$ cat src/rtl/poker_pkg.sv
// rtl/poker_pkg.sv - shared screen encoding and widths for the poker VGA display
package poker_pkg;

    typedef enum logic [1:0] {
        SCR_TITLE  = 2'd0,
        SCR_PLAY   = 2'd1,
        SCR_WAIT   = 2'd2,
        SCR_RESULT = 2'd3
    } screen_t;

    localparam int FONT_ADDR_W = 11;
    localparam int TURN_MAX    = 255;

endpackage

$ cat src/rtl/rise_detect.sv
// rtl/rise_detect.sv - registered rising-edge detector with configurable reset level
module rise_detect #(
    parameter logic RESET_VAL = 1'b1
) (
    input  logic clk,
    input  logic reset,
    input  logic din,
    output logic rise
);

    logic din_q;

    always_ff @(posedge clk or posedge reset) begin
        if (reset) begin
            din_q <= RESET_VAL;
        end else begin
            din_q <= din;
        end
    end

    assign rise = din & ~din_q;

endmodule

$ cat src/rtl/screen_sequencer.sv
// rtl/screen_sequencer.sv - frame-aligned title/play/wait/result sequencer and font ROM mux
// Optional wait-screen auto-advance: define SCREEN_SEQ_TIMEOUT_EN.
module screen_sequencer
    import poker_pkg::*;
#(
    parameter int WAIT_MIN_FRAMES     = 30,
    parameter int WAIT_TIMEOUT_FRAMES = 600,
    parameter int CNT_W               = 10
) (
    input  logic                   clk,
    input  logic                   reset,
    input  logic                   frame_start,
    input  logic                   btn_confirm,
    input  logic                   turn_done,
    input  logic                   game_over,
    input  logic [FONT_ADDR_W-1:0] font_addr_title,
    input  logic [FONT_ADDR_W-1:0] font_addr_play,
    input  logic [FONT_ADDR_W-1:0] font_addr_wait,
    input  logic [FONT_ADDR_W-1:0] font_addr_result,
    output logic [FONT_ADDR_W-1:0] font_address,
    output screen_t                screen_sel,
    output logic                   active_player,
    output logic [7:0]             turn_count,
    output logic                   screen_changed
);

`ifdef SCREEN_SEQ_TIMEOUT_EN
    localparam bit TIMEOUT_EN = 1'b1;
`else
    localparam bit TIMEOUT_EN = 1'b0;
`endif

    localparam logic [CNT_W-1:0] MIN_CNT     = CNT_W'(WAIT_MIN_FRAMES);
    localparam logic [CNT_W-1:0] TIMEOUT_CNT = CNT_W'(WAIT_TIMEOUT_FRAMES);

    screen_t          state, state_next;
    logic             player_next;
    logic [7:0]       turns_next;
    logic [CNT_W-1:0] wait_cnt;
    logic             btn_rise;
    logic             timeout_hit;

    // Button copy starts high so a press held through reset is not seen as an edge.
    rise_detect #(.RESET_VAL(1'b1)) u_btn_rise (
        .clk   (clk),
        .reset (reset),
        .din   (btn_confirm),
        .rise  (btn_rise)
    );

    assign timeout_hit = TIMEOUT_EN && (wait_cnt >= TIMEOUT_CNT);

    always_ff @(posedge clk or posedge reset) begin
        if (reset) begin
            state         <= SCR_TITLE;
            active_player <= 1'b0;
            turn_count    <= 8'd0;
        end else begin
            state         <= state_next;
            active_player <= player_next;
            turn_count    <= turns_next;
        end
    end

    always_comb begin
        state_next  = state;
        player_next = active_player;
        turns_next  = turn_count;
        case (state)
            SCR_TITLE: begin
                if (btn_rise) begin
                    state_next  = SCR_PLAY;
                    player_next = 1'b0;
                    turns_next  = 8'd0;
                end
            end
            SCR_PLAY: begin
                if (turn_done) begin
                    if (game_over) begin
                        state_next = SCR_RESULT;
                    end else begin
                        state_next  = SCR_WAIT;
                        player_next = ~active_player;
                        if (turn_count != 8'(TURN_MAX)) begin
                            turns_next = turn_count + 8'd1;
                        end
                    end
                end
            end
            SCR_WAIT: begin
                // Early presses fall through here and are simply dropped.
                if ((btn_rise && (wait_cnt >= MIN_CNT)) || timeout_hit) begin
                    state_next = SCR_PLAY;
                end
            end
            SCR_RESULT: begin
                if (btn_rise) begin
                    state_next = SCR_TITLE;
                end
            end
            default: state_next = SCR_TITLE;
        endcase
    end

    // Display register: screens only change at vertical blank.
    always_ff @(posedge clk or posedge reset) begin
        if (reset) begin
            screen_sel     <= SCR_TITLE;
            screen_changed <= 1'b0;
        end else begin
            screen_changed <= frame_start && (state != screen_sel);
            if (frame_start) begin
                screen_sel <= state;
            end
        end
    end

    // Counts frames the wait screen has actually been on display.
    always_ff @(posedge clk or posedge reset) begin
        if (reset) begin
            wait_cnt <= '0;
        end else if (screen_sel != SCR_WAIT) begin
            wait_cnt <= '0;
        end else if (frame_start && (wait_cnt != {CNT_W{1'b1}})) begin
            wait_cnt <= wait_cnt + 1'b1;
        end
    end

    always_comb begin
        font_address = font_addr_title;
        case (screen_sel)
            SCR_TITLE:  font_address = font_addr_title;
            SCR_PLAY:   font_address = font_addr_play;
            SCR_WAIT:   font_address = font_addr_wait;
            SCR_RESULT: font_address = font_addr_result;
            default:    font_address = font_addr_title;
        endcase
    end

endmodule

$ cat config.mk
export PLATFORM = asap7
export DESIGN_NAME = screen_sequencer
export DESIGN_NICKNAME = d
export VERILOG_FILES = /design/src/rtl/poker_pkg.sv /design/src/rtl/rise_detect.sv /design/src/rtl/screen_sequencer.sv
export SDC_FILE = /design/constraint.sdc
export NUM_CORES = 1
export LEC_CHECK = 0
export ABC_AREA = 0
export BUFFER_PORTS_ARGS = -buffer_cell BUFx2_ASAP7_75t_R
export CORE_MARGIN = 1.5
export CORE_UTILIZATION = 52
export CORNER = TC
export DETAILED_ROUTE_END_ITERATION = 16
export PLACE_DENSITY = 0.82
export REMOVE_ABC_BUFFERS = 1
export SETUP_SLACK_MARGIN = 20.0
export SYNTH_ARGS = -nofsm -noshare
export SYNTH_HDL_FRONTEND = slang
export SYNTH_SLANG_ARGS = --single-unit
$ cat constraint.sdc
# times in ps, capacitances in fF
create_clock -name clk -period 350 [get_ports clk]
set_clock_uncertainty 10 [all_clocks]
set_input_delay 52.5 -clock clk [delete_from_list [all_inputs] [get_ports clk]]
set_output_delay 52.5 -clock clk [all_outputs]
set_load 0.5 [all_outputs]
==> results of run 1 <==
[placed cells by master, fill, tap and decap left out, types with 11 or more instances in the layout]
| cell | count |
|---|---|
| TIEHIx1 | 25 |
| AND2x4 | 11 |
| AO21x1 | 24 |
| AND2x2 | 18 |
| INVx1 | 24 |
| OR2x2 | 14 |
| BUFx3 | 14 |
| AND3x1 | 12 |
| DFFASRHQNx1 | 25 |
| OA21x2 | 18 |
| BUFx2 | 66 |
[layout make-up]
cell class | count | area share, %
Clock inverter | 1 | 0.314
Clock buffer | 3 | 0.589
Timing Repair Buffer | 83 | 18.6
Tap cell | 52 | 4.09
Tie cell | 25 | 2.95
Multi-Input combinational cell | 161 | 44.9
Sequential cell | 25 | 25.5
Inverter | 25 | 3.03
[cell families after synthesis]
logic type	count (synthesis)	synth area share (%)
flip-flops	25	34.7
other	1	0.160
buffers and inverters	34	6.46
AND/OR/NAND/NOR	96	32.8
AO/OA/AOI/OAI	58	21.7
XOR/XNOR	7	4.16
[state kept, by name, summed over array words and instances (netlist names)]
register,flops
state,2
screen_changed,1
turn_count,8
screen_sel,2
u_btn_rise.din_q,1
wait_cnt,10
active_player,1
[power by group through the flow]
stage	registers [uW]	logic, uW	clock network [uW]
3_3_place_gp	107	231	0
6_report	105	268	40.0
3_5_place_dp	107	233	0
2_1_floorplan	118	151	0
4_1_cts	105	235	40.5
5_1_grt	106	281	42.1
[worst min path at each step]
stage,start,endpoint,slack [ps],cells after the start
floorplan,btn_confirm,u_btn_rise.din_q$_DFF_PP1_,32,0
global placement,wait_cnt[9]$_DFFE_PP0P_,wait_cnt[9]$_DFFE_PP0P_,52,1
detailed placement,btn_confirm,u_btn_rise.din_q$_DFF_PP1_,52,1
CTS,btn_confirm,u_btn_rise.din_q$_DFF_PP1_,3,2
global route,btn_confirm,u_btn_rise.din_q$_DFF_PP1_,2,2
finish,btn_confirm,u_btn_rise.din_q$_DFF_PP1_,4,2
[per-stage QoR]
stage	setup slack [ps]	util (%)
6_report	20.6	73.6
5_1_grt	14.8	73.6
4_1_cts	16.5	70.4
3_5_place_dp	45.0	69.3
3_3_place_gp	47.9	69.3
2_1_floorplan	15.7	-
[layer usage]
metal | track usage [%] | vias to the layer above
M1 | - | 920
M2 | 13.6 | 1217
M3 | 12.8 | 149
M4 | 1.99 | 63
M5 | 4.54 | 0
M6 | 0 | 0
M7 | 0 | -
[timing repair]
action,CTS,global route
resized for setup,4,29
hold endpoints to repair,8,0
setup buffers,0,2
pin swaps,0,11
endpoints found under the setup margin,11,11
gates cloned,0,2
hold buffers,2,0
==> results.yml, run 1 <==
route:
  firstDrtPassIters: 4
  route.m4.wl_um: 50
  maxUsedRoutingLayer: "M5"
  initialDrtViolationCount: 31
  m3_length_um: 289
  drc_errors: 0
  viasPerCell: 6.26
  drt-total-wl_um: 630
  wl_per_cell_um: 1.68
  detail-route-antenna-nets: 0
  vias: 2349
  wl_m2_um: 208
timing:
  fin_setup_tns_ps: 0
  rsz0062_at_grt: "yes"
  fin_crit_ps: 329
  report.final.slew_viol_count: 0
  hold_violations: 0
  post-route-period-util_pct: 94.1
  setup-violations-final: 0
  hold-worst-slack_ps: 4.25
  worstMarginPinSlew_ps: 95.3
  slew_headroom_pct: 70.2
  fmax_mhz: 3040
setup_path:
  rr_endpoint: "turn_count[3]$_DFFE_PP0P_"
  crit_start: "screen_sel[0]$_DFFE_PP0P_"
  slowest_stage: "DFFASRHQNx1"
  cp_slowest_stage_delay_ps: 69
  r2r_cells: 5
  endpoint_kind: "output pin"
  critical-path-top-delay-family: "buffers and inverters"
  path_buf_inv: 3
  startpoint_type: "flop"
  r2r_slack_ps: 44
  cp_max_fo: 12
  cp_num_cells: 6
  cp-endpoint: "font_address[9]"
  crit_path_cell_trace: "BUFx6f -> BUFx4f -> AND2x2 -> AO21x1 -> OA21x2 -> BUFx3"
  required_ps: 288
  worstReg2RegStart: "turn_count[1]$_DFFE_PP0P_"
  path_class: "reg -> out"
  crit_arrival_ps: 267
clock_tree:
  cts_tree: "done"
  clk_pin_slew_ps: 49
  cts.sinks: 25
  clock_latency_ps: 53
  cts_root_buf: "BUFx2"
  cts_buffers: 3
  htreeDepth: 1
  clk_path_buf_depth: 2
yosys:
  ys_seq_area_share_pct: 34.7
  synth_area_leaders: "DFFASRHQNx1, AND2x2, AO21x1"
  ys_ff_latch: 25
  yosysMostFrequentCell: "AND2x2"
  synth_top_area_cell: "DFFASRHQNx1"
  yosysUniqueCellTypes: 29
  yosys_most_used_dff: "DFFASRHQNx1"
  yosysWarnings: 1
  synth_area_per_cell_um2: 0.124
  async_reset_ff_share_pct: 100
  synth_top_area_share_pct: 34.7
  ys_top_cells_by_count: "AND2x2, DFFASRHQNx1, INVx1, AO21x1, OA21x2"
  synth_area_um2: 27.3
  syn_inst: 221
place:
  place_inst: 365
  place_congestion: 0.570
  portBuffers: 72
  placed_area_um2: 34.9
  hpwl_um: 482
die:
  chipHeight_um: 10.2
  initial_utilization_pct: 54.2
  die_x_um: 10.2
  num_rows: 26
  dieArea_um2: 105
  pin_count: 73
  coreArea_um2: 50.4
final_layout:
  multi_input_area_um2: 16.7
  stdcell_count: 375
  fin_nets: 374
  synthToLayoutAreaGrowth_pct: 35.9
  register_area_um2: 9.48
  finish.instance_area_um2: 37.1
  antennaDiodeCount: 0
  drive_gt1_share_pct: 50.8
  final.fill_count: 268
pwr:
  ir_worst_vdd_mv: 2.89
  finalPower_uw: 413
  p_comb_share_pct: 65.0
  p_switching_uw: 156
  pwr-share-clk_pct: 9.7
  p_int_uw: 256
  leakagePower_uw: 0.0294
  p_per_area_nw_per_um2: 11100
  pwr-share-seq_pct: 25.3
  switching_share_pct: 37.9
flow_run:
  maxCapViolations: 0
grt:
  grt_max_degree: 25
  grt_first_pass_wirelength_um: 901
  grt_pass1_vias: 2072
  overflow: 0
  grt.total_usage_pct: 6.71
outcome:
  outcome: "completed"
worst_hold_path:
  hp-class: "in -> reg"
Power figures use the tool's default switching activity.
==> run 2: changes to the inputs <==
==> constraint.sdc (replaced) <==
# times in ps, capacitances in fF
create_clock -name clk -period 350 [get_ports clk]
set_clock_uncertainty 10 [all_clocks]
set_input_delay 35 -clock clk [delete_from_list [all_inputs] [get_ports clk]]
set_output_delay 35 -clock clk [all_outputs]
set_load 0.5 [all_outputs]
==> results.yml, run 2 (same netlist as run 1, synthesis figures left out) <==
outcome:
  outcome: "completed"
final_layout:
  largest_reg_flops: 10
  drive_gt1_share_pct: 50.2
  final_cell_mix: "BUFx2, AND2x2, DFFASRHQNx1, TIEHIx1"
  final_common_cell: "BUFx2"
  fin_util_pct: 70.4
  stdcell_count: 371
  finish.instance_area_um2: 35.5
  synthToLayoutAreaGrowth_pct: 30.0
  top_regs: "wait_cnt x10, turn_count x8"
  top_register: "wait_cnt"
  antennaDiodeCount: 0
  fin_nets: 370
grt:
  grt_pass1_vias: 2199
  overflow: 0
  grt_max_degree: 26
  grt.total_usage_pct: 7.05
  grt_first_pass_wirelength_um: 949
timing:
  post-route-period-util_pct: 91.0
  worstMarginPinSlew_ps: 96.8
  report.final.slew_viol_count: 0
  fmax_mhz: 3140
  hold_violations: 0
  fin_crit_ps: 319
  setup-violations-final: 0
  fin_setup_tns_ps: 0
  slew_headroom_pct: 69.8
  rsz0062_at_grt: "no"
route:
  firstDrtPassIters: 2
  drt-total-wl_um: 609
  initialDrtViolationCount: 52
  m3_length_um: 282
  drc_errors: 0
  route.m4.wl_um: 50
  wl_m2_um: 198
  viasPerCell: 6.22
  detail-route-antenna-nets: 0
  vias: 2307
  wl_per_cell_um: 1.64
clock_tree:
  cts_buffers: 3
  clock_latency_ps: 51
  cts_root_buf: "BUFx2"
  cts.sinks: 25
  postCtsSetupRepairBufs: 0
  htreeDepth: 1
  cts_tree: "done"
  clk_pin_slew_ps: 44
  clk_path_buf_depth: 2
setup_path:
  cp_num_cells: 6
  critical-path-top-delay-family: "flip-flops"
  cp_slowest_stage_delay_ps: 75
  startpoint_type: "flop"
  crit_path_cell_trace: "BUFx4f -> AND2x2 -> AO21x1 -> OR2x2 -> OA21x2 -> BUFx2"
  required_ps: 305
  cp_max_fo: 24
  r2r_slack_ps: 43
  worstReg2RegStart: "turn_count[1]$_DFFE_PP0P_"
  r2r_cells: 5
  cp-endpoint: "font_address[10]"
  crit_arrival_ps: 274
  rr_endpoint: "turn_count[3]$_DFFE_PP0P_"
  path_class: "reg -> out"
  crit_start: "screen_sel[0]$_DFFE_PP0P_"
  endpoint_kind: "output pin"
  path_buf_inv: 2
  slowest_stage: "DFFASRHQNx1"
flow_run:
  maxCapViolations: 0
worst_hold_path:
  hp-class: "in -> reg"
  whs_path_depth: 2
place:
  place_congestion: 0.568
  hpwl_um: 490
  placed_area_um2: 34.8
  portBuffers: 72
  place_inst: 364
die:
  initial_utilization_pct: 54.2
  num_rows: 26
  coreArea_um2: 50.4
  chipHeight_um: 10.2
  pin_count: 73
  die_x_um: 10.2
  dieArea_um2: 105
pwr:
  p_per_area_nw_per_um2: 10700
  leakagePower_uw: 0.0268
  ir_worst_vdd_mv: 2.75
run 2: cell types whose count changed in the layout (fill, tap and decap cells not counted), sizes merged:
cell / before / now
BUF: 86 / 83
INV: 26 / 25
run 2: through the flow:
stage	hold slack (ps)	power [uW]	setup slack, ps
after global routing	1.33	399	21.3
after detailed placement	35.1	337	44.6
after floorplan	14.6	269	33.2
final	1.67	381	31.5
after CTS	0.999	383	27.9
after global placement	34.8	335	47.8
run 2: how the worst min path moves through the flow:
stage | slack (ps) | start | endpoint
2_1_floorplan | 15 | btn_confirm | u_btn_rise.din_q$_DFF_PP1_
6_report | 2 | frame_start | screen_changed$_DFF_PP0_
3_3_place_gp | 35 | btn_confirm | u_btn_rise.din_q$_DFF_PP1_
3_5_place_dp | 35 | btn_confirm | u_btn_rise.din_q$_DFF_PP1_
5_1_grt | 1 | frame_start | screen_changed$_DFF_PP0_
4_1_cts | 1 | frame_start | screen_changed$_DFF_PP0_
run 2: layout make-up:
cell class,instances,area [um^2]
Timing Repair Buffer,79,5.85
Sequential cell,25,9.48
Inverter,25,1.11
Fill cell,301,14.9
Tap cell,52,1.52
Tie cell,25,1.09
Clock buffer,4,0.423
Multi-Input combinational cell,161,16.0
run 2: where the power goes:
group / leakage (uW) / switching (uW) / internal (uW)
clock network: 0.000512 / 25.9 / 20.9
registers: 0.00383 / 20.3 / 84.6
logic: 0.0224 / 97.5 / 132
run 2: metal layers:
layer / track usage (%) / up-vias
M7: 0 / -
M6: 0 / 0
M5: 3.71 / 2
M4: 2.27 / 63
M3: 14.5 / 143
M2: 13.9 / 1185
M1: - / 914
run 2: timing repair:
action	CTS	global route
setup endpoints to repair	11	8
hold buffers	3	0
resized for setup	1	1
endpoints found under the hold margin	25	0
cloned	0	0
==> run 3: changes to the inputs <==
--- a/config.mk
+++ b/config.mk
@@ -16,4 +16,6 @@
 export SETUP_SLACK_MARGIN = 20.0
 export SYNTH_ARGS = -nofsm -noshare
 export SYNTH_HDL_FRONTEND = slang
+export SYNTH_HIERARCHICAL = 1
+export SYNTH_MINIMUM_KEEP_SIZE = 0
 export SYNTH_SLANG_ARGS = --single-unit
==> results.yml, run 3 <==
outcome:
  outcome: "completed"
setup_path:
  required_ps: 305
  slowest_stage: "DFFASRHQNx1"
  crit_path_cell_trace: "BUFx6f -> AND2x2 -> AO21x1 -> OR2x2 -> OA21x2 -> BUFx2"
  endpoint_kind: "output pin"
  path_class: "reg -> out"
  startpoint_type: "flop"
  cp_max_fo: 25
  crit_arrival_ps: 270
  cp_slowest_stage_delay_ps: 77
grt:
  grt_first_pass_wirelength_um: 1000
  grt_max_degree: 26
  overflow: 0
  grt.total_usage_pct: 6.89
  grt_pass1_vias: 2171
yosys:
  synth_area_leaders: "DFFASRHQNx1, AND2x2, AO21x1"
  yosysMostFrequentCell: "AND2x2"
  synth_comb_area_leader: "simple AND/OR/NAND/NOR gates"
  synthXorXnorAreaFrac_pct: 1.69
  ys_seq_area_share_pct: 33.3
  syn_inst: 230
  synthAdderAreaFrac_pct: 0
  synth_top_area_cell: "DFFASRHQNx1"
  synth_top_area_share_pct: 33.3
  synth_area_per_cell_um2: 0.124
  synthSimpleGateAreaFrac_pct: 30.9
  ys_top_cells_by_count: "AND2x2, AO21x1, DFFASRHQNx1, INVx1, OA21x2"
  async_reset_ff_share_pct: 100
  yosysUniqueCellTypes: 31
  yosys_most_used_dff: "DFFASRHQNx1"
  synth_compound_area_share_pct: 26.5
  synth_area_um2: 28.5
  ys_ff_latch: 25
  yosysWarnings: 33
die:
  coreArea_um2: 51.6
  die_x_um: 10.4
  chipHeight_um: 10.4
  num_rows: 26
  pin_count: 73
  dieArea_um2: 108
  initial_utilization_pct: 55.2
pwr:
  switching_share_pct: 39.7
  pwr-share-seq_pct: 29.5
  ir_worst_vdd_mv: 3.20
  p_switching_uw: 164
  p_int_uw: 249
  leakagePower_uw: 0.0266
  p_comb_share_pct: 61.5
  p_per_area_nw_per_um2: 11300
  pwr-share-clk_pct: 9.0
clock_tree:
  clk_pin_slew_ps: 46
  cts_root_buf: "BUFx2"
  cts_buffers: 3
  clk_path_buf_depth: 2
  cts_tree: "done"
  clock_latency_ps: 51
  postCtsSetupRepairBufs: 0
  cts.sinks: 25
  htreeDepth: 1
route:
  vias: 2452
  detail-route-antenna-nets: 0
  firstDrtPassIters: 2
  drt-total-wl_um: 638
  wl_per_cell_um: 1.67
  drc_errors: 0
  initialDrtViolationCount: 76
  viasPerCell: 6.44
timing:
  worstMarginPinSlew_ps: 201
  post-route-period-util_pct: 90.1
  fin_crit_ps: 315
  fmax_mhz: 3170
  slew_headroom_pct: 37.1
  hold_violations: 0
  setup-violations-final: 0
  report.final.slew_viol_count: 0
  hold-worst-slack_ps: 2.70
  rsz0062_at_grt: "no"
  fin_setup_tns_ps: 0
final_layout:
  largest_reg_flops: 10
  final_cell_mix: "BUFx2, AND2x2, AO21x1"
  final.fill_count: 310
  final_common_cell: "BUFx2"
  fin_util_pct: 71.1
  finish.instance_area_um2: 36.6
  top_register: "wait_cnt"
  drive_gt1_share_pct: 48.9
  top_regs: "wait_cnt x10, turn_count x8"
  antennaDiodeCount: 0
  stdcell_count: 381
  fin_nets: 380
  synthToLayoutAreaGrowth_pct: 28.7
  multi_input_area_um2: 16.8
  register_area_um2: 9.48
place:
  place_inst: 371
  hpwl_um: 511
  placed_area_um2: 35.8
  portBuffers: 72
  place_congestion: 0.555
flow_run:
  maxCapViolations: 0
worst_hold_path:
  hp-class: "in -> reg"
run 3: changes by cell type after synthesis, moves of 3 or more:
cell | before | now
OR4x1 | 5 | 11
AO21x1 | 24 | 29
AND3x1 | 12 | 8
NAND2x1 | 10 | 6
AOI22x1 | 0 | 3
OR3x1 | 7 | 10
OR4x2 | 3 | 0
OR5x1 | 0 | 3
run 3: path summary, 6_finish.rpt:
kind	startpoint	to	slack, ps	cells past startpoint
max reg2reg	turn_count[0]$_DFFE_PP0P_	turn_count[2]$_DFFE_PP0P_	74	4
max in group asynchronous	reset	wait_cnt[5]$_DFFE_PP0P_	255	3
min in group asynchronous	reset	u_btn_rise/din_q$_DFF_PP1_	12	5
min	btn_confirm	u_btn_rise/din_q$_DFF_PP1_	3	3
min reg2reg	wait_cnt[4]$_DFFE_PP0P_	wait_cnt[4]$_DFFE_PP0P_	50	1
max	screen_sel[0]$_DFFE_PP0P_	font_address[8]	35	6
run 3: power by group through the flow:
stage / sequential (uW) / clock [uW] / combinational (uW)
6_report: 122 / 37.2 / 255
5_1_grt: 124 / 40.2 / 266
4_1_cts: 121 / 37.9 / 254
3_5_place_dp: 124 / 0 / 253
3_3_place_gp: 124 / 0 / 251
2_1_floorplan: 134 / 0 / 166
run 3: kinds of logic after synthesis:
logic type	count (synthesis)
DFF	25
buffers and inverters	37
and+or+nand+nor	93
other	2
xor gates and xnor gates	3
AOI/OAI and AO/OA	70
run 3: layer usage:
layer | vias up | wire, um | track usage, %
M3 | 190 | 277 | 12.5
M7 | - | 0 | 0
M1 | 967 | - | -
M4 | 30 | 79 | 2.09
M6 | 0 | 0 | 0
M5 | 0 | 27 | 2.13
M2 | 1265 | 253 | 16.9
run 3: area by class of cell:
class / count / share of cell area [%]
sequential: 25 / 25.9
multi-input combinational: 166 / 46.0
clock buffer: 3 / 0.597
clock inverter: 1 / 0.239
inverter: 25 / 3.02
tie: 25 / 2.98
tap: 52 / 4.14
timing repair buffer: 84 / 17.2
run 3: critical path, delay by kind of cell (launching register included):
kind / cells / cell delay, ps
flops: 1 / 77
compound gates: 2 / 38
simple gates: 2 / 48
buf+inv: 2 / 53
run 3: stage by stage:
step	worst slack [ps]	total power [uW]
2_1_floorplan	26.4	300
3_3_place_gp	86.9	375
3_5_place_dp	79.0	377
4_1_cts	22.5	414
5_1_grt	24.2	431
6_report	34.7	414
run 3: repair_timing:
item	in CTS	in global routing
endpoints found under the hold margin	5	0
resized for setup	0	5
hold buffers	6	0
endpoints found under the setup margin	0	8
